==> src/rtl/param_cc_encoder.sv <==
// Parameter record to MIDI CC encoder.
// Shadows each field, marks changes dirty and drains them as 3-byte CC messages.
package PARAMETER;
  typedef struct packed {
    logic [6:0] volume;
    logic [6:0] unison_detune;
    logic [6:0] attack_time;
    logic [6:0] decay_time;
    logic [6:0] sustain_level;
    logic [6:0] release_time;
    logic [6:0] tempo;
    logic [1:0] wave;
    logic       dispatcher_mode;
    logic [2:0] arp_mode;
    logic [2:0] arp_rate;
    logic [1:0] arp_rhythm;
  } parameter_t;
endpackage

module param_cc_encoder
  import PARAMETER::*;
#(
  parameter logic [3:0] CHANNEL = 4'd0
) (
  input  logic       clk,
  input  logic       reset,
  input  parameter_t parameters,
  input  logic       dump_req,
  output logic [7:0] tx_data,
  output logic       tx_valid,
  input  logic       tx_ready,
  output logic       busy
);

  typedef enum logic [1:0] {
    IDLE, STATUS, NUMBER, VALUE
  } state_t;

  localparam logic [6:0] CC_NUM [12] = '{
    7'd7,  7'd94, 7'd73, 7'd75,
    7'd79, 7'd72, 7'd14, 7'd15,
    7'd16, 7'd17, 7'd18, 7'd19
  };

  state_t     r_state;
  state_t     w_next;
  logic [11:0] r_dirty;
  logic [6:0] r_shadow [12];
  logic [6:0] r_cc;
  logic [6:0] r_val;
  logic [7:0] r_tx_data;
  logic       r_tx_valid;

  logic [6:0] w_field [12];
  logic [3:0] w_sel_idx;
  logic [11:0] w_sel;
  logic       w_take;
  logic [7:0] w_tx_data;
  logic       w_tx_valid;
  logic       w_hs;

  always_comb begin
    w_field[0]  = parameters.volume;
    w_field[1]  = parameters.unison_detune;
    w_field[2]  = parameters.attack_time;
    w_field[3]  = parameters.decay_time;
    w_field[4]  = parameters.sustain_level;
    w_field[5]  = parameters.release_time;
    w_field[6]  = parameters.tempo;
    w_field[7]  = {5'd0, parameters.wave};
    w_field[8]  = {6'd0, parameters.dispatcher_mode};
    w_field[9]  = {4'd0, parameters.arp_mode};
    w_field[10] = {4'd0, parameters.arp_rate};
    w_field[11] = {5'd0, parameters.arp_rhythm};
  end

  // Lowest dirty index wins; scan high to low so the last hit is lowest.
  always_comb begin
    w_sel_idx = 4'd0;
    for (int i = 11; i >= 0; i--) begin
      if (r_dirty[i]) w_sel_idx = 4'(i);
    end
    w_take = (r_state == IDLE) && (|r_dirty);
    w_sel = '0;
    if (w_take) w_sel[w_sel_idx] = 1'b1;
  end

  assign w_hs = r_tx_valid && tx_ready;

  always_comb begin
    w_next     = r_state;
    w_tx_data  = r_tx_data;
    w_tx_valid = r_tx_valid;
    unique case (r_state)
      IDLE: begin
        w_tx_valid = 1'b0;
        if (w_take) begin
          w_next     = STATUS;
          w_tx_data  = {4'hB, CHANNEL};
          w_tx_valid = 1'b1;
        end
      end
      STATUS: begin
        if (w_hs) begin
          w_next    = NUMBER;
          w_tx_data = {1'b0, r_cc};
        end
      end
      NUMBER: begin
        if (w_hs) begin
          w_next    = VALUE;
          w_tx_data = {1'b0, r_val};
        end
      end
      VALUE: begin
        if (w_hs) begin
          w_next     = IDLE;
          w_tx_valid = 1'b0;
        end
      end
      default: w_next = IDLE;
    endcase
  end

  always_ff @(posedge clk or posedge reset) begin
    if (reset) begin
      r_state    <= IDLE;
      r_tx_data  <= 8'h00;
      r_tx_valid <= 1'b0;
      r_cc       <= '0;
      r_val      <= '0;
    end else begin
      r_state    <= w_next;
      r_tx_data  <= w_tx_data;
      r_tx_valid <= w_tx_valid;
      if (w_take) begin
        r_cc  <= CC_NUM[w_sel_idx];
        r_val <= w_field[w_sel_idx];
      end
    end
  end

  always_ff @(posedge clk or posedge reset) begin
    if (reset) begin
      r_dirty <= '0;
      for (int i = 0; i < 12; i++) r_shadow[i] <= '0;
    end else begin
      for (int i = 0; i < 12; i++) begin
        if (w_sel[i]) begin
          r_shadow[i] <= w_field[i];
          r_dirty[i]  <= dump_req;
        end else begin
          r_dirty[i] <= r_dirty[i] | dump_req
                      | (w_field[i] != r_shadow[i]);
        end
      end
    end
  end

  assign tx_data  = r_tx_data;
  assign tx_valid = r_tx_valid;
  assign busy     = (r_state != IDLE) | (|r_dirty);

endmodule

==> config.mk <==
export PLATFORM = asap7
export DESIGN_NAME = param_cc_encoder
export DESIGN_NICKNAME = d
export VERILOG_FILES = /design/src/rtl/param_cc_encoder.sv
export SDC_FILE = /design/constraint.sdc
export NUM_CORES = 1
export LEC_CHECK = 0
export ABC_CLOCK_PERIOD_IN_PS = 825
export BUFFER_PORTS_ARGS = -buffer_cell BUFx2_ASAP7_75t_R
export CAP_MARGIN = 10
export CORE_MARGIN = 0.75
export CORE_UTILIZATION = 40
export CORNER = TC
export DETAILED_ROUTE_END_ITERATION = 12
export PLACE_DENSITY = 0.58
export SLEW_MARGIN = 20
export SYNTH_ARGS = -nofsm -noshare
export SYNTH_HDL_FRONTEND = slang
export SYNTH_SLANG_ARGS = --single-unit
==> constraint.sdc <==
# times in ps, capacitances in fF
create_clock -name clk -period 825 [get_ports clk]
set_clock_uncertainty 5 [all_clocks]
set_input_delay 41.25 -clock clk [delete_from_list [all_inputs] [get_ports clk]]
set_output_delay 41.25 -clock clk [all_outputs]
set_load 0.5 [all_outputs]
# After elaboration in Yosys (flattened, before gate mapping)
# Memories as Yosys holds them, arrays and structs flattened. A register that Yosys moved wholly into a read port is not among the register bits.
# Index checks and enable logic that the tools add are counted.
word_totals:
  mem_count: 1
  out_inout_bits: 10
  inputBits: 64
  wordCells: 119
  mem_bits_ro: 112
  regBits: 90
classes:
  n_bitwise: 26
  order_cmp: 3
  n_eq_ne: 19
  n_reduce_logical: 11
  n_mux: 42
mem_list:
  columns: ["name", "depth", "word_bits", "read_ports", "rd_ports_with_merged_regs", "wr", "line_no", "text"]
  rows:
  - ["(no name shown)", 16, 7, 1, 1, 0, "137", "r_cc <= CC_NUM[w_sel_idx];"]
ops:
  columns: ["operator", "n"]
  rows:
  - ["7-bit != test", 7]
  - ["4-bit 2-to-1 mux", 12]
  - ["7-bit binary-select mux with 4-bit select", 1]
  - ["1-bit OR", 25]
  - ["8-bit 2-to-1 mux", 3]
  - ["8-bit one-hot mux with 3 select lines", 1]
  - ["1-bit 2-to-1 mux", 15]
  - ["7-bit 2-to-1 mux", 2]
  - ["12-bit 2-to-1 mux", 1]
  - ["12-bit OR reduction", 1]
  - ["2-bit 2-to-1 mux", 4]
  - ["2-bit != test (second input constant)", 4]
  - ["2-bit one-hot mux with 4 select lines", 1]
  - ["4-bit AND reduction", 2]
  - ["3-bit != test", 2]
  - ["5-bit >= comparator (second input constant)", 1]
  - ["4-bit by 5-bit less-than comparator with 1-bit output (second input constant)", 1]
  - ["4-bit inverter with 5-bit output", 1]
  - ["1-bit demux with 4-bit select", 1]
  - ["2-bit == test (second input constant)", 2]
  - ["4-bit by 1-bit >= comparator with 1-bit output (second input constant)", 1]
  - ["2-bit != test", 2]
  - ["2-bit nonzero test", 2]
  - ["1-bit logical AND", 3]
  - ["other kinds (6)", 6]

# Logic depth before layout (Yosys ltp)
# Gate-level depths: netlist (run 1).
logic_depth:
  depth_word: 18
  depth_mapped: 10
  ltp_nobuf: 7

# Worst setup path before layout (run 1)
# OpenSTA, ideal clock, no wires.
synth_path:
  kind: "register to register"
  from: "register r_dirty[4]"
  to: "register r_val[2]"
  path_buffers: 2
  period_less_slack_ps: 340.5
  stages_incl_launch_ff: 10
  t_required_ps: 791.8
  path_slack_ps: 484.5
  setup_time_ps: 28.2
  t_arrival_ps: 307.3
  cell_sequence: "DFFASRHQNx1 -> AND2x4 -> AOI22x1 -> OA211x2 -> OR2x2 -> BUFx6f -> BUFx3 -> OA211x2 -> OR3x1 -> AOI22x1"
synth_between:
  elab_chain_len: 9
  word_cells_on_any_way: 11
  cone_classes: "mux: 8; bitwise: 1; reduce/logical: 2"
synth_lines:
  columns: ["element", "line_no", "text"]
  rows:
  - ["start: declaration", "47", "logic [11:0] r_dirty;"]
  - ["start signal: indexed assignment", "151", "r_dirty[i] <= dump_req;"]
  - ["start signal: indexed assignment", "153", "r_dirty[i] <= r_dirty[i] | dump_req"]
  - ["4-bit 2-to-1 mux (5 in a row)", "81", "if (r_dirty[i]) w_sel_idx = 4'(i);"]
  - ["4-bit inverter with 5-bit output (not written as such)", "138", "r_val <= w_field[w_sel_idx];"]
  - ["7-bit binary-select mux with 4-bit select", "138", null]
  - ["7-bit 2-to-1 mux (not written as such) (2 in a row)", "138", null]
  - ["end signal: assignment", "138", null]
  - ["end: declaration", "50", "logic [6:0] r_val;"]
# Several ways; a longest one is shown, not always the timed one. The select of a mux whose other input is x is not followed.
# A chain may end at the register's enable or synchronous reset.

# Worst setup path in the final report (run 1)
layout_path:
  from: "register r_dirty[3]"
  to: "register r_shadow[35] (netlist name)"
layout_between:
  elab_chain_len: 9
  word_cells_on_any_way: 12
  cone_classes: "order compare: 2; mux: 7; reduce/logical: 3"
layout_lines:
  columns: ["element", "line_no", "text"]
  rows:
  - ["4-bit 2-to-1 mux (4 in a row)", "81", null]
  - ["4-bit by 5-bit less-than comparator with 1-bit output (not written as such) / 4-bit by 1-bit >= comparator with 1-bit output (equally long branches)", "85", "if (w_take) w_sel[w_sel_idx] = 1'b1;"]
  - ["1-bit logical AND (not written as such)", "85", null]
  - ["1-bit 2-to-1 mux (not written as such)", "85", null]
  - ["1-bit demux with 4-bit select", "85", null]
  - ["12-bit 2-to-1 mux *", "85", null]
  - ["end signal: indexed assignment", "150", "r_shadow[i] <= w_field[i];"]
  - ["end: declaration", "48", "logic [6:0] r_shadow [12];"]
# Mark *: on every way between the ends. The rest lies on a longest branch, timed or not.

==> flow_metrics.tcl, run 1 <==
set metrics [dict create \
    synthArstFlopShare 1.00 \
    arrival_ps 469 \
    cts.repair.resized 0 \
    setup_slack_ps 400 \
    cp-start-kind "flip-flop" \
    cap_viol_max_count 0 \
    min_period_ps 425 \
    yosysWarnings 1 \
    m3_length_um 925 \
    post-place-ws_ps 412 \
    root_buffer "BUFx4" \
    pwr_density_cell_nw_per_um2 3890 \
    die_x_um 16.0 \
    grt_pass1_wl_um 2910 \
    hold_path_class "in2reg" \
    drc 0 \
    cts_sinks 96 \
    max_clock_freq_mhz 2350 \
    fin_setup_tns_ps 0 \
    tightest_slew_ps 173 \
    portBuffers 73 \
    design.core.area_um2 207 \
    nets 846 \
    rows 53 \
    slew_viol_final 0 \
    worstSetupPathType "reg2reg" \
    wl_m2_um 711 \
    post-dp-hpwl_um 1350 \
    syn_to_final_growth_pct 19.6 \
    rsz0062_at_grt "no" \
    cts_tree "done" \
    p_leak_uw 0.0726 \
    slowest_delay_ps 80 \
    cts_setup_buffers 0 \
    cp.required_ps 869 \
    h-tree-depth 3 \
    hold_buffers 62 \
    status "completed" \
    post-route-util 0.486 \
    num_vias 6053 \
    insertion_delay_ps 66 \
    drt_iter0_drc 154 \
    wl_per_cell_um 2.03 \
    diodes 0 \
    syn_avg_cell_area_um2 0.148 \
    grt_pass1_vias 5844 \
    fin_crit_sh 0.515 \
    finalSetupViolCount 0 \
    slowest_stage "OR3x1" \
    cts.clk_slew.worst_paths_ps 29 \
    synth-seq-cells 96 \
    relSlewSlack 0.460 \
    top_layer "M5" \
    dpl.cell_count 815 \
    hold_violations 0 \
    crit_path_end_kind "flip-flop" \
    synth_cell_type_count 40 \
    globalRouteOverflowTotal 0 \
    dr_wl_m4_um 136 \
    ir_worst_vdd_uv 1140 \
    io_pins 74 \
    finalNonFillerCells 893 \
    cts_made_buffers 9 \
    grt_usage 0.0875 \
    path_cells "AND2x2 > AO21x1 > NOR2x2 > OAI21x1 > OR3x1 > NAND2x1 > OA21x2" \
    dr.pass1.iters 3 \
    gp_congestion 0.594 \
    synthFlopType "DFFASRHQNx1" \
    initial_core_util 0.407 \
    die_h_um 16.0 \
    drive_gt1_frac 0.454 \
    cts_buffer_depth 2 \
    wl_um 1810 \
    crit_path_max_fanout 37 \
    die_area_um2 256 \
    grt_max_degree 52 \
    ys_seq_area_frac 0.432 \
    syn-cell-area_um2 84.2 \
    via_per_inst 6.78 \
    synthCells 568 \
    antenna_left 0 \
]
cells by family after synthesis:
family,synth area share
AOI/OAI and AO/OA,0.188
xor gates and xnor gates,0.110
buffers and inverters,0.0511
DFF,0.432
other,0.000520
and+or+nand+nor,0.218
stage by stage:
stage          instance area (um^2)  hold WS (ps)  power (uW)
6_report                        101          9.91         391
5_1_grt                         101          4.21         408
4_1_cts                         101          5.89         394
3_5_place_dp                   94.3          52.8         306
3_3_place_gp                   94.3          51.7         304
2_1_floorplan                  88.3          41.7         282
final timing paths:
path                       slack [ps]  depth (start not counted)              startpoint                       end
setup / recovery                  400                          7    r_dirty[3]$_DFF_PP0_  r_shadow[35]$_DFFE_PP0P_
hold / removal                     10                          3          parameters[25]  r_shadow[49]$_DFFE_PP0P_
setup reg to reg                  400                          7    r_dirty[3]$_DFF_PP0_  r_shadow[35]$_DFFE_PP0P_
hold reg to reg                    51                          1  tx_data[4]$_DFFE_PP0P_    tx_data[4]$_DFFE_PP0P_
max in group asynchronous         649                          4                   reset  r_shadow[59]$_DFFE_PP0P_
min in group asynchronous          14                          3                   reset    tx_data[7]$_DFFE_PP0P_
layout by cell type (no fill, tap or decap), types with 2 or more instances in the layout:
master / Yosys / layout
BUFx2: 18 / 136
DFFASRHQNx1: 96 / 96
TIEHIx1: 1 / 96
NAND2x1: 77 / 77
OA21x2: 65 / 65
XNOR2x2: 57 / 57
AND2x2: 44 / 44
INVx1: 39 / 38
OR3x1: 32 / 32
AO21x1: 30 / 30
OA211x2: 12 / 12
OR2x2: 12 / 12
OR4x1: 11 / 11
BUFx4: 0 / 9
OR5x1: 8 / 8
AND3x1: 7 / 7
NOR2x1: 6 / 6
AO32x1: 6 / 6
OAI21x1: 5 / 5
AOI22x1: 4 / 4
AO222x2: 4 / 4
AOI21x1: 3 / 3
OAI22x1: 3 / 3
AO22x1: 3 / 3
INVx3: 0 / 3
BUFx10: 0 / 3
AND4x1: 2 / 2
AND4x2: 2 / 2
AO221x1: 2 / 2
sequential cells by signal (all words and copies together), names as in the netlist:
register,count
tx_valid,1
r_val,7
r_dirty,12
r_shadow,60
r_state,2
r_cc,6
tx_data,8
per-layer routing:
layer / vias to the layer above / GRT usage
M6: 0 / 0
M3: 316 / 0.181
M4: 49 / 0.0202
M7: - / 0
M2: 3420 / 0.202
M1: 2268 / -
M5: 0 / 0.0219
report_power, final:
part / total, uW / internal [uW] / switching (uW)
clock: 84.3 / 37.8 / 46.4
combinational: 145 / 82.2 / 62.8
sequential: 162 / 142 / 20.0
worst max-delay path: cells and delay by family, from the launching register on:
family | cells | cell delay, ps
AND/OR/NAND/NOR | 4 | 205
flip-flops | 1 | 79
AO/OA/AOI/OAI | 3 | 108
layout make-up:
cell class,instances,area [um^2]
Fill cell,1066,106
Multi-Input combinational cell,404,43.4
Sequential cell,96,36.4
Timing Repair Buffer,136,9.93
Tie cell,96,4.20
Tap cell,106,3.09
Inverter,39,1.74
Clock buffer,13,1.60
Clock inverter,3,0.248
cells in the mapped netlist, types with 3 or more instances:
master | n | area, um^2
DFFASRHQNx1 | 96 | 36.4
NAND2x1 | 77 | 6.74
OA21x2 | 65 | 6.63
XNOR2x2 | 57 | 9.14
AND2x2 | 44 | 3.85
INVx1 | 39 | 1.71
OR3x1 | 32 | 2.80
AO21x1 | 30 | 2.62
BUFx2 | 18 | 1.31
OA211x2 | 12 | 1.40
OR2x2 | 12 | 1.05
OR4x1 | 11 | 1.12
OR5x1 | 8 | 0.933
AND3x1 | 7 | 0.612
AO32x1 | 6 | 0.700
NOR2x1 | 6 | 0.525
BUFx3 | 5 | 0.437
OAI21x1 | 5 | 0.583
AO222x2 | 4 | 0.700
AOI22x1 | 4 | 0.583
AO22x1 | 3 | 0.394
AOI21x1 | 3 | 0.350
OAI22x1 | 3 | 0.437
(Power assumes the default switching activity.)
==> run 2: changes to the inputs <==
- ABC_AREA: not set -> 1
- ABC_CLOCK_PERIOD_IN_PS: 825 -> 400
- clock period: 825 -> 400 ps (I/O delays scaled with it)
==> run 2 against run 1 <==
Core utilization rose by 3.4 points. Sequential share of layout area shrank 3.6 points. Synthesized cell count increased by 13%. Design area increased by 11%. Clock power grew 92%. Critical path depth increased by 4.
==> flow_metrics.tcl, run 2 <==
set metrics [dict create \
    hold_end "r_shadow[44]$_DFFE_PP0P_" \
    p_leak_uw 0.0794 \
    slew_viol_final 0 \
    r2r_end "r_shadow[40]$_DFFE_PP0P_" \
    dr.pass1.iters 4 \
    num_vias 6725 \
    synthCells 642 \
    holdPathStages 5 \
    min_period_ps 387 \
    design.core.area_um2 215 \
    portBuffers 73 \
    path_cells "NAND2x1 > INVx1 > AOI21x1 > OA21x2 > INVx2 > AO21x2 > NOR2x2 > BUFx3 > NOR2x1 > AO21x1 > BUFx2" \
    die_h_um 16.3 \
    h-tree-depth 3 \
    hold_path_class "in2reg" \
    status "completed" \
    tightest_slew_ps 204 \
    worstRegToRegCells 11 \
    synth.most_common_cell "AO21x1" \
    crit_path_max_fanout 14 \
    ir_worst_vdd_uv 2490 \
    drt_iter0_drc 100 \
    synthArstFlopShare 1.00 \
    wl_um 1980 \
    cts_buffer_depth 2 \
    final_area_um2 112 \
    final_common_cell "BUFx2" \
    syn_avg_cell_area_um2 0.136 \
    cp.required_ps 460 \
    r2r_slack_ps 13 \
    worstSetupPathType "reg2reg" \
    syn_to_final_growth_pct 27.7 \
    whs_ps 3.42 \
    max_clock_freq_mhz 2580 \
    synth_xor_area_frac 0.0714 \
    grt_pass1_wl_um 3180 \
    root_buffer "BUFx4" \
    die_area_um2 266 \
    syn-cell-area_um2 87.6 \
    cts_tree "done" \
    die_x_um 16.3 \
    synth_top_cells_by_area "DFFASRHQNx1 (42%), AO21x1 (10%), NOR2x1 (7.0%), XNOR2x2 (5.1%), INVx1 (4.8%)" \
    yosysTopAreaCell "DFFASRHQNx1" \
    via_per_inst 6.30 \
    cts_sinks 96 \
    layout_common_cells "BUFx2 (208), AO21x1 (101), INVx1 (96), DFFASRHQNx1 (96), TIEHIx1 (96)" \
    gp_congestion 0.597 \
    fin_crit_sh 0.967 \
    slowest_delay_ps 79 \
    synth-seq-cells 96 \
    fin_setup_tns_ps 0 \
    drc 0 \
    crit_path_end_kind "flip-flop" \
    cp-start-kind "flip-flop" \
    largest_reg_flops 60 \
    yosys.area_share.simple 0.201 \
    cap_viol_max_count 0 \
    arrival_ps 447 \
    pwr_density_cell_nw_per_um2 8370 \
    synthFlopType "DFFASRHQNx1" \
    rsz0062_at_grt "no" \
    grt_pass1_vias 6687 \
    place_area_um2 99.8 \
    initial_core_util 0.408 \
    rows 54 \
    synth_cell_type_count 35 \
    cts.clk_slew.worst_paths_ps 30 \
    relSlewSlack 0.363 \
    synth_common_cells "AO21x1 (101), INVx1 (97), DFFASRHQNx1 (96), NOR2x1 (70), NAND2x1 (42)" \
    post-route-util 0.520 \
    hold_violations 0 \
    antenna_left 0 \
    slowest_stage "DFFASRHQNx1" \
    finalSetupViolCount 0 \
    synth_comb_area_leader "compound AO/OA/AOI/OAI gates" \
    drive_gt1_frac 0.341 \
    hold_start "parameters[20]" \
    grt_usage 0.0941 \
    synth_fa_ha_area_frac 0 \
    synth_compound_area_frac 0.239 \
    diodes 0 \
    globalRouteOverflowTotal 0 \
    wl_per_cell_um 1.86 \
    cts_made_buffers 9 \
    ys_seq_area_frac 0.415 \
    r2r-start "r_dirty[6]$_DFF_PP0_" \
    insertion_delay_ps 67 \
    post-dp-hpwl_um 1500 \
    yosysWarnings 1 \
    io_pins 74 \
    regMostFlops "r_shadow" \
    yosysTopAreaCellShare 0.415 \
    grt_max_degree 64 \
    nets 1018 \
]
==> run 2: changes by cell type after synthesis, moves of 29 or more <==
cell	before	now
XNOR2x2	57	28
AO21x1	30	101
NAND2x1	77	42
INVx1	39	97
OA21x2	65	11
NOR2x1	6	70
==> run 2: cells by family after synthesis <==
family,after synthesis
AO/OA/AOI/OAI,201
XOR/XNOR,39
buffers and inverters,121
flip-flops,96
other,1
AND/OR/NAND/NOR,184
==> run 2: per-layer routing <==
layer / share of wire / vias up / track usage / routed length, um
M3: 0.53 / 304 / 0.204 / 1050
M4: 0.062 / 52 / 0.0162 / 123
M6: 0 / 0 / 0 / 0
M7: 0 / - / 0 / 0
M5: 0.022 / 0 / 0.0212 / 44
M1: - / 2640 / - / -
M2: 0.39 / 3729 / 0.215 / 768
==> run 2: cell type report <==
type | count | area [um^2]
fill | 1147 | 103
multi-input combinational | 424 | 45.0
sequential | 96 | 36.4
timing repair buffer | 226 | 17.0
inverter | 101 | 4.51
tie | 96 | 4.20
tap | 108 | 3.15
clock buffer | 11 | 1.17
clock inverter | 5 | 0.496
==> run 2: per-stage QoR <==
step                      setup slack (ps)  total power, uW  instances
after floorplan                       59.0              677        737
after global placement                29.7              740        912
after detailed placement              17.9              744        912
after CTS                             11.3              927       1048
after global routing                  2.99              977       1067
final                                 13.0              937       1067
==> run 2: how the worst max path moves through the flow <==
stage / start / end / slack [ps] / cells after the start
after floorplan: r_dirty[10]$_DFF_PP0_ / r_shadow[71]$_DFFE_PP0P_ / 59 / 13
after global placement: r_dirty[10]$_DFF_PP0_ / r_shadow[42]$_DFFE_PP0P_ / 30 / 11
after detailed placement: r_dirty[10]$_DFF_PP0_ / r_shadow[42]$_DFFE_PP0P_ / 18 / 11
after CTS: r_dirty[6]$_DFF_PP0_ / r_shadow[79]$_DFFE_PP0P_ / 11 / 10
after global routing: r_dirty[6]$_DFF_PP0_ / r_shadow[40]$_DFFE_PP0P_ / 3 / 11
final: r_dirty[6]$_DFF_PP0_ / r_shadow[40]$_DFFE_PP0P_ / 13 / 11
==> run 2: timing repair <==
action | in CTS | in global routing
hold buffers | 120 | 14
hold endpoints to repair | 141 | 14
setup buffers | 0 | 5
setup endpoints to repair | 0 | 14
gates resized for setup | 0 | 2
==> run 2: power breakdown <==
part	switching [uW]	leakage [uW]	internal (uW)
registers	37.7	0.0157	302
logic	223	0.0617	212
clock network	103	0.00200	59.0
total	363	0.0794	573
==> run 2: worst max-delay path, delay by kind of cell (launching register included) <==
kind                   cells  cell delay, ps
buffers and inverters      4              94
DFF                        1              79
AOI/OAI and AO/OA          4             135
and+or+nand+nor            3              68
==> run 3: changes to the inputs <==
- CORE_MARGIN: 0.75 -> 2.5
- CTS_BUF_LIST: not set -> BUFx4_ASAP7_75t_R BUFx8_ASAP7_75t_R BUFx16f_ASAP7_75t_R
- HOLD_SLACK_MARGIN: not set -> 3.0
==> run 3 against run 2 <==
Non-clock buffer count increased by 8. Largest power group unchanged. Clock power down 9%. Global-route usage down 2.8 points. Count of clock-buffer cells in the layout is 2 lower. Highest routed layer unchanged. Critical path depth unchanged. Combinational power decreased by 2%. Sequential power is essentially flat. Largest cell class unchanged.
==> flow_metrics.tcl, run 3 (same netlist as run 2, synthesis figures left out) <==
set metrics [dict create \
    slew_viol_final 0 \
    min_period_ps 384 \
    grt_usage 0.0660 \
    cpMostUsedCell "OAI21x1" \
    cap_viol_max_count 0 \
    place_area_um2 99.6 \
    crit_path_end_kind "flip-flop" \
    crit_path_max_fanout 18 \
    hold_violations 0 \
    cts_sinks 96 \
    p_leak_uw 0.0796 \
    post-route-util 0.520 \
    layout_common_cells "BUFx2 (219), AO21x1 (100), INVx1 (96), DFFASRHQNx1 (96), TIEHIx1 (96)" \
    grt_pass1_wl_um 3350 \
    h-tree-depth 3 \
    setup_slack_ps 15.6 \
    startpoint "r_dirty[10]$_DFF_PP0_" \
    final_area_um2 112 \
    finalSetupViolCount 0 \
    rows 54 \
    num_vias 6727 \
    pwr_density_cell_nw_per_um2 8180 \
    p_total_uw 914 \
    drc 0 \
    wl_per_cell_um 1.99 \
    hold_start "parameters[52]" \
    gp_congestion 0.605 \
    die_area_um2 392 \
    initial_core_util 0.408 \
    cts_made_buffers 9 \
    grt_pass1_vias 6460 \
    critical_path_buf_inv_count 1 \
    dr.pass1.iters 4 \
    relSlewSlack 0.321 \
    rsz0062_at_grt "no" \
    worstSetupPathType "reg2reg" \
    fin_crit_sh 0.961 \
    root_buffer "BUFx4" \
    via_per_inst 6.27 \
    hold_path_class "in2reg" \
    m3_length_um 1080 \
    largest_reg_flops 60 \
    nets 1026 \
    status "completed" \
    post-dp-hpwl_um 1600 \
    globalRouteOverflowTotal 0 \
    path_cells "INVx2 > OAI21x1 > AOI21x1 > OAI21x1 > AOI21x1 > OAI21x1 > NAND2x1 > NOR2x2 > NAND2x1 > NOR2x1 > AO21x1" \
    insertion_delay_ps 68 \
    cts_buffer_depth 2 \
    r2r-start "r_dirty[10]$_DFF_PP0_" \
    regMostFlops "r_shadow" \
    antenna_left 0 \
    die_h_um 19.8 \
    portBuffers 73 \
    fin_setup_tns_ps 0 \
    slowest_delay_ps 80 \
    max_clock_freq_mhz 2600 \
    tightest_slew_ps 217 \
    cp-start-kind "flip-flop" \
    cp_top_family "simple AND/OR/NAND/NOR gates" \
    post-place-ws_ps 19.9 \
    cp.required_ps 459 \
    grt_max_degree 97 \
    die_x_um 19.8 \
    slowest_stage "DFFASRHQNx1" \
    io_pins 74 \
    final_common_cell "BUFx2" \
    wl_m2_um 796 \
    dr_wl_m4_um 182 \
    ir_worst_vdd_uv 2740 \
    cts.clk_slew.worst_paths_ps 30 \
    syn_to_final_growth_pct 27.7 \
    cts_tree "done" \
    drive_gt1_frac 0.345 \
    drt_iter0_drc 192 \
    arrival_ps 444 \
    design.core.area_um2 215 \
    wl_um 2140 \
    diodes 0 \
]
run 3: cell types whose count changed in the layout (fill, tap and decap cells not counted), moves of 2 or more:
cell	previous run	this run
INVx3	1	4
BUFx3	16	14
INVx5	2	0
BUFx2	208	219
run 3: worst min-delay path, stage by stage:
cell and delay [ps]:
BUFx2 15, BUFx2 20, BUFx2 19, INVx1 12
OAI21x1 10
run 3: metal layers:
metal | track usage | part of all wire | vias up
M6 | 0 | 0 | 0
M4 | 0.0197 | 0.085 | 50
M2 | 0.144 | 0.37 | 3699
M7 | 0 | 0 | -
M1 | - | - | 2654
M5 | 0.0192 | 0.038 | 0
M3 | 0.137 | 0.50 | 324
run 3: power by group:
group	total, uW	switching, uW	internal (uW)
sequential	341	38.4	302
clock	147	99.6	47.0
combinational	427	221	206
total	914	359	555
run 3: worst paths after layout:
path,endpoint,cells after the start,slack [ps]
max in group asynchronous,r_shadow[69]$_DFFE_PP0P_,5,308
worst max-delay path,r_shadow[42]$_DFFE_PP0P_,11,16
min in group asynchronous,r_shadow[40]$_DFFE_PP0P_,5,8
worst min register to register,tx_data[4]$_DFFE_PP0P_,1,50
worst min-delay path,r_shadow[76]$_DFFE_PP0P_,5,5
worst max register to register,r_shadow[42]$_DFFE_PP0P_,11,16
run 3: cell type report:
type,instances,area [um^2]
Clock inverter,5,0.423
Inverter,101,4.51
Multi-Input combinational cell,424,44.9
Sequential cell,96,36.4
Clock buffer,9,0.919
Timing Repair Buffer,234,17.3
Fill cell,1177,103
Tap cell,108,3.15
Tie cell,96,4.20
run 3: what timing repair did:
| item | CTS | global route |
|---|---|---|
| gates resized for setup | 0 | 2 |
| setup buffers | 0 | 2 |
| hold endpoints to repair | 172 | 14 |
| hold buffers | 139 | 7 |
| endpoints found under the setup margin | 0 | 6 |
run 3: metrics by stage:
stage | std cells | hold slack, ps
5_1_grt | 1073 | 3.23
4_1_cts | 1064 | 3.10
6_report | 1073 | 4.51
3_5_place_dp | 911 | 43.8
2_1_floorplan | 737 | 19.2
3_3_place_gp | 911 | 43.2
